`src/rtl/spdif_encoder.sv`:
```
// I2S-to-S/PDIF transmitter: captures stereo PCM from a Philips I2S stream and
// emits a free-running IEC 60958 biphase-mark line with B/M/W preambles.
module spdif_encoder #(
  parameter int unsigned HALF_CLKS = 8,
  parameter logic [31:0] CS_WORD   = 32'h0000_0004
) (
  input  logic clk_in,
  input  logic reset,
  input  logic i2s_bck,
  input  logic i2s_ws,
  input  logic i2s_d0,
  output logic spdif_out,
  output logic frame_start,
  output logic block_start
);

  typedef enum logic {SUB_L = 1'b0, SUB_R = 1'b1} sub_t;

  localparam logic [7:0] PRE_B     = 8'b1110_1000;
  localparam logic [7:0] PRE_M     = 8'b1110_0010;
  localparam logic [7:0] PRE_W     = 8'b1110_0100;
  localparam logic [7:0] HALF_LAST = 8'(HALF_CLKS - 1);

  // I2S capture
  logic [1:0]  bck_s, ws_s, d0_s;
  logic        bck_d, ws_prev, bck_rise;
  logic [4:0]  cnt;
  logic [23:0] cap, cap_ins, hold_l, hold_r;

  always_comb begin
    bck_rise = bck_s[1] & ~bck_d;
    cap_ins  = cap;
    if (cnt < 5'd24) cap_ins[5'd23 - cnt] = d0_s[1];
  end

  always_ff @(posedge clk_in) begin
    if (reset) begin
      bck_s   <= '0;
      ws_s    <= '0;
      d0_s    <= '0;
      bck_d   <= 1'b0;
      ws_prev <= 1'b0;
      cnt     <= '0;
      cap     <= '0;
      hold_l  <= '0;
      hold_r  <= '0;
    end else begin
      bck_s <= {bck_s[0], i2s_bck};
      ws_s  <= {ws_s[0], i2s_ws};
      d0_s  <= {d0_s[0], i2s_d0};
      bck_d <= bck_s[1];
      if (bck_rise) begin
        // A ws change marks this bit as the old word's LSB: absorb it, then commit.
        if (ws_s[1] != ws_prev) begin
          if (!ws_prev) hold_l <= cap_ins;
          else          hold_r <= cap_ins;
          cap     <= '0;
          cnt     <= '0;
          ws_prev <= ws_s[1];
        end else begin
          cap <= cap_ins;
          if (cnt != 5'd31) cnt <= cnt + 5'd1;
        end
      end
    end
  end

  // Frame sequencer and line coder
  logic [7:0]  hcnt;
  logic [5:0]  hidx;
  sub_t        sub;
  logic [7:0]  frame;
  logic [23:0] tx_l, tx_r, word;
  logic [4:0]  slot;
  logic [8:0]  pat9;
  logic [3:0]  pk;
  logic        load, c_bit, parity, data_bit, toggle;

  always_comb begin
    load   = (hcnt == 8'd0) && (hidx == 6'd0) && (sub == SUB_L);
    word   = (sub == SUB_R) ? tx_r : tx_l;
    c_bit  = (frame < 8'd32) ? CS_WORD[frame[4:0]] : 1'b0;
    parity = ^{word, c_bit};
    slot   = hidx[5:1];
    case (slot)
      5'd28, 5'd29: data_bit = 1'b0;
      5'd30:        data_bit = c_bit;
      5'd31:        data_bit = parity;
      default:      data_bit = word[slot - 5'd4];
    endcase
    if (sub == SUB_R)       pat9 = {1'b0, PRE_W};
    else if (frame == 8'd0) pat9 = {1'b0, PRE_B};
    else                    pat9 = {1'b0, PRE_M};
    pk = {1'b0, hidx[2:0]};
    // Preambles are coded as level changes so the pattern follows the prior line level.
    if (hidx < 6'd8)   toggle = pat9[4'd7 - pk] ^ pat9[4'd8 - pk];
    else if (!hidx[0]) toggle = 1'b1;
    else               toggle = data_bit;
  end

  always_ff @(posedge clk_in) begin
    if (reset) begin
      hcnt        <= '0;
      hidx        <= '0;
      sub         <= SUB_L;
      frame       <= '0;
      tx_l        <= '0;
      tx_r        <= '0;
      spdif_out   <= 1'b0;
      frame_start <= 1'b0;
      block_start <= 1'b0;
    end else begin
      frame_start <= load;
      block_start <= load && (frame == 8'd0);
      if (hcnt == 8'd0) spdif_out <= spdif_out ^ toggle;
      if (load) begin
        tx_l <= hold_l;
        tx_r <= hold_r;
      end
      if (hcnt == HALF_LAST) begin
        hcnt <= '0;
        hidx <= hidx + 6'd1;
        if (hidx == 6'd63) begin
          if (sub == SUB_R) begin
            sub   <= SUB_L;
            frame <= (frame == 8'd191) ? 8'd0 : frame + 8'd1;
          end else begin
            sub <= SUB_R;
          end
        end
      end else begin
        hcnt <= hcnt + 8'd1;
      end
    end
  end

endmodule

```
`config.mk`:
```
export PLATFORM = ihp-sg13g2
export DESIGN_NAME = spdif_encoder
export DESIGN_NICKNAME = d
export VERILOG_FILES = /design/src/rtl/spdif_encoder.sv
export SDC_FILE = /design/constraint.sdc
export NUM_CORES = 1
export LEC_CHECK = 0
export BUFFER_PORTS_ARGS = -buffer_cell sg13g2_buf_4
export CORE_AREA = 22 22 197 235
export DETAILED_ROUTE_END_ITERATION = 8
export DIE_AREA = 0 0 219 257
export PLACE_DENSITY = 0.62
export RECOVER_POWER = 50
export SYNTH_ARGS = -nofsm -noshare
export SYNTH_HDL_FRONTEND = slang
export SYNTH_SLANG_ARGS = --single-unit
```
`constraint.sdc`:
```
create_clock -name clk_in -period 3.8 [get_ports clk_in]
set_clock_uncertainty 0.05 [all_clocks]
set_input_delay 0.19 -clock clk_in [delete_from_list [all_inputs] [get_ports clk_in]]
set_output_delay 0.19 -clock clk_in [all_outputs]
set_load 0.1 [all_outputs]
```
== After elaboration in Yosys (flattened, before gate mapping) ==
Memory sizes are Yosys's and may differ from the RTL's. A register that Yosys moved wholly into a read port is not among the register bits.
Cells that the tools add are included.
W data, S select, Z words.

* Register bits: 159
* Latch bits: 0
* Bits in writable memories: 0
* Bits in read-only memories: 32
* Input port bits: 5
* Output and inout bits: 3
* Logic and storage cells: 93
* Memories kept: 1

{| class="wikitable"
|+ Memories
! memory !! depth !! width !! read ports !! clocked after Yosys merged registers in !! write ports !! line !! source
|-
| (no name shown) || 32 || 1 || 1 || 1 || 0 || 82 || <nowiki>c_bit = (frame < 8'd32) ? CS_WORD[frame[4:0]] : 1'b0;</nowiki>
|}

* Add/subtract/negate cells: 8
* $mul: 0
* Div/mod/pow operators: 0
* Order comparisons: 9
* Equality and inequality tests: 9
* Shifts and indexed selects: 0
* Muxes and demuxes: 25
* Bitwise operators: 6
* Reduce and logical (&&, ||, !) cells: 17

{| class="wikitable"
|+ Operators with widths
! cell !! number
|-
| $mux W24 || 3
|-
| $reduce_xor A25 Y1 || 1
|-
| $bwmux W24 || 1
|-
| $eq A5 B5 Y1 const B || 4
|-
| $mux W5 || 4
|-
| $lt A5 B6 Y1 const B || 3
|-
| $add A8 B1 Y8 const B || 2
|-
| $logic_not A8 Y1 || 2
|-
| $lt A4 B5 Y1 const B || 2
|-
| $mux W1 || 9
|-
| $reduce_and A3 Y1 || 3
|-
| $bmux W1 S4 || 2
|-
| $eq A8 B3 Y1 const B || 1
|-
| $eq A8 B8 Y1 const B || 1
|-
| $lt A8 B6 Y1 const B || 1
|-
| $mux W4 || 2
|-
| $mux W8 || 1
|-
| $add A6 B1 Y6 const B || 1
|-
| $eq A6 B6 Y1 const B || 1
|-
| $logic_not A6 Y1 || 1
|-
| $lt A6 B4 Y1 const B || 1
|-
| $reduce_and A2 Y1 || 3
|-
| $add A5 B1 Y5 const B || 1
|-
| $bmux W1 S5 || 1
|-
| other kinds (16) || 23
|}

== Logic depth before layout (Yosys ltp) ==
Gate-level depths: netlist of the first run.

* Word-level depth: 8
* Depth in mapped cells: 11

== Least setup slack after synthesis of the first run ==
No wires, ideal clock.

* Kind: reg2reg
* From: register hcnt[4]
* To: register frame[6]
* Setup time: 122 ps
* Arrival: 1415 ps
* Required time: 3628 ps
* Slack: 2213 ps
* Stages on the path, launching flop included: 11
* Path buffers: 1
* Clock period less this slack: 1587 ps
* Cells stage by stage: dfrbpq_1 > or4_1 > nor3_2 > and3_1 > buf_8 > and4_1 > and2_2 > nand3_1 > nor3_1 > a21oi_1 > nor2_1

* Word-level cells in the longest chain between the ends: 2

{| class="wikitable"
|+ RTL lines
! item !! line !! source
|-
| start: declaration || 69 || <nowiki>logic [7:0] hcnt;</nowiki>
|-
| start signal: assignment || 132 || <nowiki>hcnt <= hcnt + 8'd1;</nowiki>
|-
| $eq A8 B3 Y1 || 120 || <nowiki>if (hcnt == HALF_LAST) begin</nowiki>
|-
| $reduce_and A3 Y1 (no line) || -- ||
|-
| end signal: assignment || 126 || <nowiki>frame <= (frame == 8'd191) ? 8'd0 : frame + 8'd1;</nowiki>
|-
| end: declaration || 72 || <nowiki>logic [7:0] frame;</nowiki>
|}

No other way between the ends.
A chain may end at the register's enable or synchronous reset.

== Final worst setup path of the first run ==
* From: register hidx[1]
* To: register spdif_out

* Word-level cells in the longest chain between the ends: 7

{| class="wikitable"
|+ RTL lines
! item !! line !! source
|-
| start: declaration || 70 || <nowiki>logic [5:0] hidx;</nowiki>
|-
| start signal: assignment || 122 || <nowiki>hidx <= hidx + 6'd1;</nowiki>
|-
| $sub A5 B3 Y5 || 89 || <nowiki>default: data_bit = word[slot - 5'd4];</nowiki>
|-
| $bmux W1 S5 || 89 ||
|-
| $mux W1 (not written as such) || 89 ||
|-
| $pmux W1 S3 || 85 || <nowiki>case (slot)</nowiki>
|-
| $mux W1 || 97 || <nowiki>else if (!hidx[0]) toggle = 1'b1;</nowiki>
|-
| $mux W1 * || 96 || <nowiki>if (hidx < 6'd8) toggle = pat9[4'd7 - pk] ^ pat9[4'd8 - pk];</nowiki>
|-
| $xor A1 B1 Y1 * || 115 || <nowiki>if (hcnt == 8'd0) spdif_out <= spdif_out ^ toggle;</nowiki>
|-
| end signal: assignment || 115 ||
|-
| end: declaration || 12 || <nowiki>output logic spdif_out,</nowiki>
|}

Every way passes the cells marked *; elsewhere a longest branch is shown, timed or not. The select of a mux whose other input is x is not followed.

==> flow_summary.yaml, run 1 <==
clocking:
  root_buffer: "buf_8"
  clkSlewWorstSetupHoldPaths_ns: 0.03
  h-tree-depth: 5
  cts_tree: "done"
  clockBufferDepth: 3
  clock_latency_ns: 0.37
  numCtsBuffers: 49
  cts_num_sinks: 160
placed_design:
  dp_hpwl_mm: 17.2
  gp_congestion: 0.476
  placed_cell_area_um2: 15700
  port_buffers: 7
layout:
  area_growth_pct: 18.9
  design_area_um2: 17200
  multi_input_area_um2: 5900
  seq_area_um2: 7840
  antenna-diode-count: 0
  layout-drive-gt1-share_pct: 5.14
  nFillCells: 2164
  finalNetCount: 1057
routing:
  vias: 5804
  dr.pass1.iters: 4
  wirelength_mm: 22.6
  drt_iter0_drc: 248
  ant_nets: 0
  remaining_drc_errors: 0
  routed_via_density: 5.53
  wl_per_cell_um: 21.5
power_and_ir_drop:
  switching_share_pct: 15.3
  switchingPower_mw: 0.646
  p_comb_share_pct: 3.0
  seqPwrFrac_pct: 54.6
  power.leakage_nw: 1320
  power.density_nw_per_um2: 246
  clkPwrFrac_pct: 42.4
  intPower_mw: 3.58
  peakVddDrop_mv: 5.74
synthesis:
  synthCells: 832
  synth_top_area_cell: "dfrbpq_1"
  syn_avg_cell_area_um2: 17.4
  ys_seq_elements: 160
  synthDistinctLibCells: 33
  seq_area_frac_synth_pct: 54.3
  syn_area_um2: 14400
  netlist.area_leader.share_pct: 54.3
  netlist_top_cells_area: "dfrbpq_1, nand2_1, nor2_1"
  ys_warn_count: 1
global_routing:
  antenna_found_initial: 0
  grt_pass1_vias: 6063
  grt_max_degree: 17
  overflow: 0
  grt_pass1_wl_mm: 37.1
  grtUsageTotal_pct: 5.65
critical_path:
  regToRegSetupSlack_ns: 1.78
  reg2reg_to: "spdif_out$_SDFFE_PP0P_"
  crit_fanout: 8
  ff2ff_path_depth: 10
  cp-start-kind: "register"
  required_ns: 4.00
  end_kind: "register"
  path_class: "reg -> reg"
  r2r_start: "hidx[1]$_SDFFE_PP0P_"
  endpoint: "spdif_out$_SDFFE_PP0P_"
  cp.arrival_ns: 2.21
  worstSetupStartpoint: "hidx[1]$_SDFFE_PP0P_"
sta:
  finalSetupTns_ns: 0
  worstMarginPinSlew_ns: 0.449
  fin_crit_sh_pct: 53.1
  period_minus_slack_ns: 2.02
  slew_headroom_pct: 82.1
  hold_viol_final: 0
  drv_slew: 0
  setup_viol: 0
  rsz0062_at_grt: "no"
  fmax_ghz: 0.496
  drv_fanout: 1
floorplan:
  tap_cells: 0
  die_y_um: 257
  fp.dieArea_um2: 56300
  row_count: 56
  die_w_um: 219
  pin_count: 8
  coreArea_um2: 37000
  start_util_pct: 39.1
flow_run:
  maxCapViolCount: 0
worst_hold_path:
  hold_path.class: "reg -> reg"
status:
  status: "finished with violations"
  failed_checks: "max-fanout violations"
-- metal layers --
layer	wire, um	global-route usage [%]
Metal5	0	0
Metal4	642	0.0397
Metal3	8720	7.84
Metal2	13200	15.6
-- what timing repair did --
item                      CTS  global route
hold endpoints to repair    6             0
hold buffers                4             0
setup buffers               0             0
gates resized for setup     0             0
-- placed cells by master, fill, tap and decap left out, types with 38 or more instances in the layout --
| master | instances |
|---|---|
| nor3_1 | 40 |
| xnor2_1 | 46 |
| tiehi | 160 |
| buf_1 | 67 |
| nand2_1 | 127 |
| a22oi_1 | 48 |
| a21oi_1 | 62 |
| dfrbpq_1 | 160 |
| mux2_1 | 38 |
| nor2_1 | 119 |
-- power by group through the flow --
stage | combinational [mW] | sequential, mW | clock (mW)
2_1_floorplan | 0.0847 | 2.34 | 0
3_3_place_gp | 0.127 | 2.33 | 0
3_5_place_dp | 0.128 | 2.33 | 0
4_1_cts | 0.131 | 2.31 | 1.82
5_1_grt | 0.145 | 2.31 | 1.89
6_report | 0.128 | 2.31 | 1.79
-- cells by family (layout without fill, tap and decap cells) --
| kind of cell | Yosys count | count (layout) | synth area share (%) |
|---|---|---|---|
| buffers and inverters | 98 | 157 | 4.82 |
| XOR/XNOR | 58 | 58 | 5.83 |
| multiplexers | 49 | 49 | 7.67 |
| AO/OA/AOI/OAI | 119 | 119 | 8.10 |
| other | 1 | 160 | 0.0502 |
| flip-flops | 160 | 160 | 54.3 |
| AND/OR/NAND/NOR | 347 | 347 | 19.3 |
-- worst min-delay path by stage --
stage,start,end,slack [ns],cells past startpoint
6_report,bck_s[0]$_SDFF_PP0_,bck_s[1]$_SDFF_PP0_,0.21,1
5_1_grt,bck_s[0]$_SDFF_PP0_,bck_s[1]$_SDFF_PP0_,0.22,1
4_1_cts,ws_s[0]$_SDFF_PP0_,ws_s[1]$_SDFF_PP0_,0.21,1
3_5_place_dp,ws_s[0]$_SDFF_PP0_,ws_s[1]$_SDFF_PP0_,0.20,1
3_3_place_gp,bck_s[0]$_SDFF_PP0_,bck_s[1]$_SDFF_PP0_,0.20,1
2_1_floorplan,bck_s[0]$_SDFF_PP0_,bck_s[1]$_SDFF_PP0_,0.20,1
-- Yosys cell counts --
cell type,n
and3_1,6
or2_1,1
xor2_1,12
buf_4,1
buf_8,1
nor4_1,5
inv_2,1
nand2_1,127
buf_2,12
and4_1,2
nand3_1,12
nor2b_1,12
and2_1,4
nand3b_1,3
mux2_1,38
and2_2,1
nor3_2,1
nor3_1,39
or4_1,1
nor2_1,119
dfrbpq_1,160
mux4_1,11
tiehi,1
nand4_1,3
or3_1,3
a221oi_1,1
a21oi_1,62
a22oi_1,48
nand2b_1,8
xnor2_1,46
inv_1,33
buf_1,50
o21ai_1,8
-- state kept, by name, indices dropped and copies added (netlist names), 5 cells and up, named ones only --
name,count
cap,24
cnt,5
frame,8
hcnt,8
hidx,6
hold_l,24
hold_r,24
tx_l,24
tx_r,24
-- per-stage QoR --
stage | total power, mW | instances | hold WS [ns] | utilization [%] | worst slack, ns
2_1_floorplan | 2.42 | 991 | 0.196 | - | 2.21
3_3_place_gp | 2.45 | 997 | 0.200 | 42.3 | 1.84
3_5_place_dp | 2.45 | 997 | 0.200 | 42.3 | 1.80
4_1_cts | 4.26 | 1050 | 0.208 | 46.6 | 1.80
5_1_grt | 4.35 | 1050 | 0.220 | 46.5 | 1.65
6_report | 4.23 | 1050 | 0.208 | 46.5 | 1.78
-- worst max-delay path, cell delays in order (launching register included) --
cell	delay [ns]
dfrbpq_1	0.22
buf_1	0.29
buf_1	0.33
mux4_1	0.30
mux2_1	0.12
o21ai_1	0.09
a221oi_1	0.08
or3_1	0.16
a21oi_1	0.09
or3_1	0.10
a21oi_1	0.06
-- layout make-up --
class / instances / area share [%]
multi-input cells: 573 / 34.3
tie cells: 160 / 6.76
clock buffers: 49 / 8.75
repair buffers: 74 / 3.46
inverters: 34 / 1.09
flip-flops and latches: 160 / 45.6
Power figures use the tool's default switching activity.
==> run 2, diff against run 1 <==
==> constraint.sdc (replaced) <==
create_clock -name clk_in -period 2 [get_ports clk_in]
set_clock_uncertainty 0.05 [all_clocks]
set_input_delay 0.1 -clock clk_in [delete_from_list [all_inputs] [get_ports clk_in]]
set_output_delay 0.1 -clock clk_in [all_outputs]
set_load 0.1 [all_outputs]
==> run 2 against run 1 <==
The run still ends with max-fanout violations unresolved. Global-route usage up 0.18 points. Largest cell class unchanged. Wire length rose by 2.9%. Die area stayed put. Largest power group unchanged. Highest routed layer unchanged. Total power up 91%. Hold slack lost 0.0013 ns. Fmax up 15%. First-iteration DRC count down 12%. Critical endpoint unchanged. Flip-flop and latch count stayed put. Final cell count rose by 1.5%. Core utilization increased by 0.34 points.
==> flow_summary.yaml, run 2 (same netlist as run 1, synthesis figures left out) <==
status:
  status: "finished with violations"
  failed_checks: "max-fanout violations"
critical_path:
  cp_common_cell: "xnor2_1"
  r2r_start: "sub$_SDFFE_PP0P_"
  crit_buf_inv: 1
  end_kind: "register"
  cp_top_family: "XOR/XNOR gates"
  path_class: "reg -> reg"
  required_ns: 2.20
  cp-start-kind: "register"
  crit_fanout: 8
  cp.arrival_ns: 1.96
  crit_chain: "buf_1 -> mux2_1 -> xnor2_1 -> xnor2_1 -> xnor2_1 -> xnor2_1 -> a21oi_1 -> or3_1 -> a21oi_1"
  cp_slowest_cell: "buf_1"
  cpPeakStageDelay_ns: 0.26
  worstSetupStartpoint: "sub$_SDFFE_PP0P_"
global_routing:
  overflow: 0
  grt_pass1_vias: 6146
  grtUsageTotal_pct: 5.82
  antenna_found_initial: 0
  grt_pass1_wl_mm: 38.2
  grt_max_degree: 17
sta:
  drv_slew: 0
  worstMarginPinSlew_ns: 0.483
  fmax_ghz: 0.568
  fin_crit_sh_pct: 88.0
  period_minus_slack_ns: 1.76
  slew_headroom_pct: 80.7
  setup_viol: 0
  hold_slack_ns: 0.207
  hold_viol_final: 0
  finalSetupTns_ns: 0
  fin_ws_ns: 0.240
  drv_fanout: 1
  rsz0062_at_grt: "no"
worst_hold_path:
  hold_path.class: "reg -> reg"
  hold_path.startpoint: "ws_s[0]$_SDFF_PP0_"
floorplan:
  coreArea_um2: 37000
  pin_count: 8
  die_w_um: 219
  fp.dieArea_um2: 56300
  die_y_um: 257
  tap_cells: 0
  row_count: 56
  start_util_pct: 39.1
layout:
  multi_input_area_um2: 5900
  antenna-diode-count: 0
  seq_area_um2: 7840
  area_growth_pct: 19.8
  finalNetCount: 1073
  design_area_um2: 17300
  layout-drive-gt1-share_pct: 5.35
  nFillCells: 2208
  final_cell_mix: "dfrbpq_1, tiehi, nand2_1"
power_and_ir_drop:
  switching_share_pct: 15.4
  seqPwrFrac_pct: 54.4
  p_comb_share_pct: 3.2
  power.leakage_nw: 1300
  power.total_mw: 8.05
  switchingPower_mw: 1.24
  clkPwrFrac_pct: 42.4
  intPower_mw: 6.81
  power.density_nw_per_um2: 465
  peakVddDrop_mv: 16.5
clocking:
  cts_tree: "done"
  numCtsBuffers: 49
  cts_num_sinks: 160
  clockBufferDepth: 3
  root_buffer: "buf_8"
  clock_latency_ns: 0.37
  h-tree-depth: 5
  postCtsSetupBuffers: 0
  clkSlewWorstSetupHoldPaths_ns: 0.02
routing:
  dr.pass1.iters: 4
  ant_nets: 0
  wirelength_mm: 23.2
  vias: 5909
  remaining_drc_errors: 0
  drt_iter0_drc: 218
  routed_via_density: 5.54
  wl_per_cell_um: 21.8
placed_design:
  post-place-ws_ns: 0.230
  placed_cell_area_um2: 15800
  dp_hpwl_mm: 17.9
  gp_congestion: 0.478
  port_buffers: 7
flow_run:
  maxCapViolCount: 0
run 2: changes by cell type in the layout (fill, tap and decap cells not counted), sizes merged:
cell,delta
buf,+16
run 2: final cells by class:
cell class                      instances  share of cell area (%)
Sequential cell                       160                    45.3
Clock buffer                           49                    8.69
Tie cell                              160                    6.71
Inverter                               34                    1.08
Multi-Input combinational cell        573                    34.1
Timing Repair Buffer                   90                    4.17
run 2: path summary, 6_finish.rpt:
kind / end / slack [ns] / depth (start not counted)
max reg2reg: spdif_out$_SDFFE_PP0P_ / 0.24 / 9
min: ws_s[1]$_SDFF_PP0_ / 0.21 / 1
min reg2reg: ws_s[1]$_SDFF_PP0_ / 0.21 / 1
max: spdif_out$_SDFFE_PP0P_ / 0.24 / 9
run 2: per-stage QoR:
| step | std cells | utilization (%) |
|---|---|---|
| finish | 1066 | 46.8 |
| global route | 1066 | 46.8 |
| CTS | 1066 | 46.9 |
| detailed placement | 1013 | 42.7 |
| global placement | 1013 | 42.7 |
| floorplan | 991 | - |
run 2: per-layer routing:
metal	GRT usage [%]	routed length (um)	vias up
Metal1	-	-	3248
Metal2	15.9	13300	2554
Metal3	8.26	9020	107
Metal4	0	930	0
Metal5	0	0	-
run 2: power groups by stage:
stage          Sequential (mW)  Combinational, mW  Clock [mW]
2_1_floorplan             4.44              0.161           0
3_3_place_gp              4.42              0.255           0
3_5_place_dp              4.42              0.254           0
4_1_cts                   4.38              0.260        3.47
5_1_grt                   4.38              0.291        3.62
6_report                  4.38              0.257        3.42
run 2: timing repair:
item,CTS,global route
hold buffers,4,0
hold endpoints to repair,11,0
gates resized for setup,0,0
==> run 3, diff against run 2 <==
--- a/config.mk
+++ b/config.mk
@@ -5,10 +5,11 @@
 export SDC_FILE = /design/constraint.sdc
 export NUM_CORES = 1
 export LEC_CHECK = 0
+export ABC_AREA = 1
 export BUFFER_PORTS_ARGS = -buffer_cell sg13g2_buf_4
-export CORE_AREA = 22 22 197 235
+export CORE_AREA = 22 22 200 239
 export DETAILED_ROUTE_END_ITERATION = 8
-export DIE_AREA = 0 0 219 257
+export DIE_AREA = 0 0 222 261
 export PLACE_DENSITY = 0.62
 export RECOVER_POWER = 50
 export SYNTH_ARGS = -nofsm -noshare
==> run 3 against run 2 <==
Area after synthesis grew 4.0%. Highest routed layer unchanged. Clock-buffer cell count unchanged. Clock power about the same. Register-to-register slack worse by 0.07 ns. Combinational power grew 120%. Critical path depth grew 10. Critical endpoint unchanged. Flip-flop and latch count stayed put. Critical path type unchanged. The flow still finishes with violations (max-fanout violations). First-iteration DRC count is 8.3% higher. Non-clock buffer count rose by 12. Die area grew 2.9%.
==> flow_summary.yaml, run 3 <==
power_and_ir_drop:
  switching_share_pct: 17.0
  seqPwrFrac_pct: 53.2
  power.leakage_nw: 1340
  switchingPower_mw: 1.45
  p_comb_share_pct: 6.8
  intPower_mw: 7.06
  power.density_nw_per_um2: 472
  peakVddDrop_mv: 10.4
  clkPwrFrac_pct: 40.0
clocking:
  numCtsBuffers: 49
  clockBufferDepth: 3
  h-tree-depth: 5
  root_buffer: "buf_8"
  cts_num_sinks: 160
  cts_tree: "done"
  cts_resized: 0
  clock_latency_ns: 0.37
  clkSlewWorstSetupHoldPaths_ns: 0.03
sta:
  worstMarginPinSlew_ns: 0.424
  finalSetupTns_ns: 0
  setup_viol: 0
  slew_headroom_pct: 83.1
  period_minus_slack_ns: 1.83
  hold_slack_ns: 0.0517
  fmax_ghz: 0.545
  hold_viol_final: 0
  drv_fanout: 1
  fin_ws_ns: 0.166
  rsz0062_at_grt: "no"
  drv_slew: 0
  fin_crit_sh_pct: 91.7
routing:
  vias: 6859
  wirelength_mm: 24.9
  wl_per_cell_um: 19.5
  dr.pass1.iters: 4
  drt_iter0_drc: 236
  ant_nets: 0
  remaining_drc_errors: 0
  routed_via_density: 5.37
status:
  status: "finished with violations"
  failed_checks: "max-fanout violations"
layout:
  layout-drive-gt1-share_pct: 5.95
  final_common_cell: "nand2_1"
  final_cell_mix: "nand2_1, dfrbpq_1, tiehi"
  nFillCells: 2335
  finalNetCount: 1284
  antenna-diode-count: 0
  area_growth_pct: 20.0
synthesis:
  syn_avg_cell_area_um2: 14.7
  syn_area_um2: 15000
  synth_most_common_cell: "nand2_1"
  ys_warn_count: 1
  synth_top_area_cell: "dfrbpq_1"
  synthCells: 1023
  ys_seq_elements: 160
  synth_flop_cell: "dfrbpq_1"
  synthDistinctLibCells: 32
  seq_area_frac_synth_pct: 52.2
  netlist.area_leader.share_pct: 52.2
  netlist_top_cells_area: "dfrbpq_1, nand2_1, o21ai_1"
  synth_common_cells: "nand2_1, dfrbpq_1, inv_1, o21ai_1, nor2_1"
floorplan:
  fp.dieArea_um2: 57900
  die_w_um: 222
  start_util_pct: 39.3
  tap_cells: 0
  die_y_um: 261
  pin_count: 8
  row_count: 57
  coreArea_um2: 38300
global_routing:
  overflow: 0
  grt_max_degree: 17
  grtUsageTotal_pct: 6.01
  grt_pass1_wl_mm: 41.7
  antenna_found_initial: 0
  grt_pass1_vias: 7030
placed_design:
  gp_congestion: 0.462
  post-place-ws_ns: 0.136
  dp_hpwl_mm: 19.3
  port_buffers: 7
critical_path:
  regToRegSetupSlack_ns: 0.17
  cp.arrival_ns: 2.04
  cp-start-kind: "register"
  cpPeakStageDelay_ns: 0.31
  cp_common_cell: "nand2_1"
  ff2ff_path_depth: 19
  crit_fanout: 8
  cp_slowest_cell: "dfrbpq_1"
  crit_chain: "buf_2 -> buf_2 -> nand2_1 -> inv_1 -> nor2_1 -> nand2_1 -> nand2_1 -> nand2_1 -> nand2_1 -> nand2_1 -> nand2_1 -> nand2_1 -> nand2_1 -> nand2_1 -> nand3_1 -> nand2_1 -> nand2_1 -> nand2b_1 -> nor2b_1"
  path_class: "reg -> reg"
  r2r_start: "sub$_SDFFE_PP0P_"
  reg2reg_to: "spdif_out$_SDFFE_PP0P_"
  required_ns: 2.20
  end_kind: "register"
worst_hold_path:
  worstHoldEndpoint: "cap[3]$_SDFFE_PP0P_"
  hold_path.class: "in -> reg"
  hold_path.startpoint: "reset"
  min_path_cells: 3
flow_run:
  maxCapViolCount: 0
==> run 3: critical path, delay by kind of cell, from the launching register on <==
kind                   cells  cell delay (ns)
buffers and inverters      3             0.36
flip-flops                 1             0.31
AND/OR/NAND/NOR           16             0.99
==> run 3: worst max-delay path by stage <==
stage,start,endpoint,slack [ns]
finish,sub$_SDFFE_PP0P_,spdif_out$_SDFFE_PP0P_,0.17
global route,sub$_SDFFE_PP0P_,spdif_out$_SDFFE_PP0P_,0.005
CTS,hcnt[6]$_SDFF_PP0_,tx_l[20]$_SDFFE_PP0P_,0.07
detailed placement,hidx[2]$_SDFFE_PP0P_,tx_l[18]$_SDFFE_PP0P_,0.14
global placement,hcnt[6]$_SDFF_PP0_,tx_l[20]$_SDFFE_PP0P_,0.06
floorplan,hcnt[0]$_SDFF_PP0_,frame[5]$_SDFFE_PP0P_,0.52
==> run 3: cell families after synthesis <==
group           Yosys count  synth area share [%]
buf+inv                 188                  8.35
xor+xnor                 28                  2.71
compound gates          262                  16.6
other cells               1                0.0483
simple gates            384                  20.1
flops                   160                  52.2
==> run 3: power groups by stage <==
stage | Combinational [mW] | Sequential, mW | Clock [mW]
4_1_cts | 0.582 | 4.53 | 3.46
2_1_floorplan | 0.410 | 4.57 | 0
5_1_grt | 0.658 | 4.53 | 3.60
3_3_place_gp | 0.570 | 4.56 | 0
3_5_place_dp | 0.576 | 4.56 | 0
6_report | 0.577 | 4.53 | 3.41
==> run 3: repair_timing <==
item | 4_1_cts | 5_1_grt
endpoints found under the setup margin | 0 | 11
setup buffers | 0 | 2
hold buffers | 3 | 0
hold endpoints to repair | 3 | 0
==> run 3: stage by stage <==
stage | area [um2] | util [%] | total power [mW] | std cells
floorplan | 16200 | - | 4.98 | 1182
global placement | 16500 | 43.1 | 5.13 | 1223
detailed placement | 16500 | 43.1 | 5.14 | 1223
CTS | 18100 | 47.2 | 8.57 | 1275
global route | 18000 | 47.1 | 8.79 | 1277
finish | 18000 | 47.1 | 8.51 | 1277
==> run 3: layer usage <==
layer	wire length, um	part of all wire, %	global-route usage (%)	up-vias
Metal1	-	-	-	3787
Metal2	14500	58	15.8	2989
Metal3	9910	40	8.95	83
Metal4	483	1.9	0	0
Metal5	0	0	0	-
==> run 3: final cells by class <==
type,instances,area [um2],share of cell area [%]
sequential,160,7840,43.5
multi-input combinational,674,5910,32.8
clock buffer,49,1500,8.34
tie,160,1160,6.44
timing repair buffer,102,878,4.87
inverter,132,731,4.06
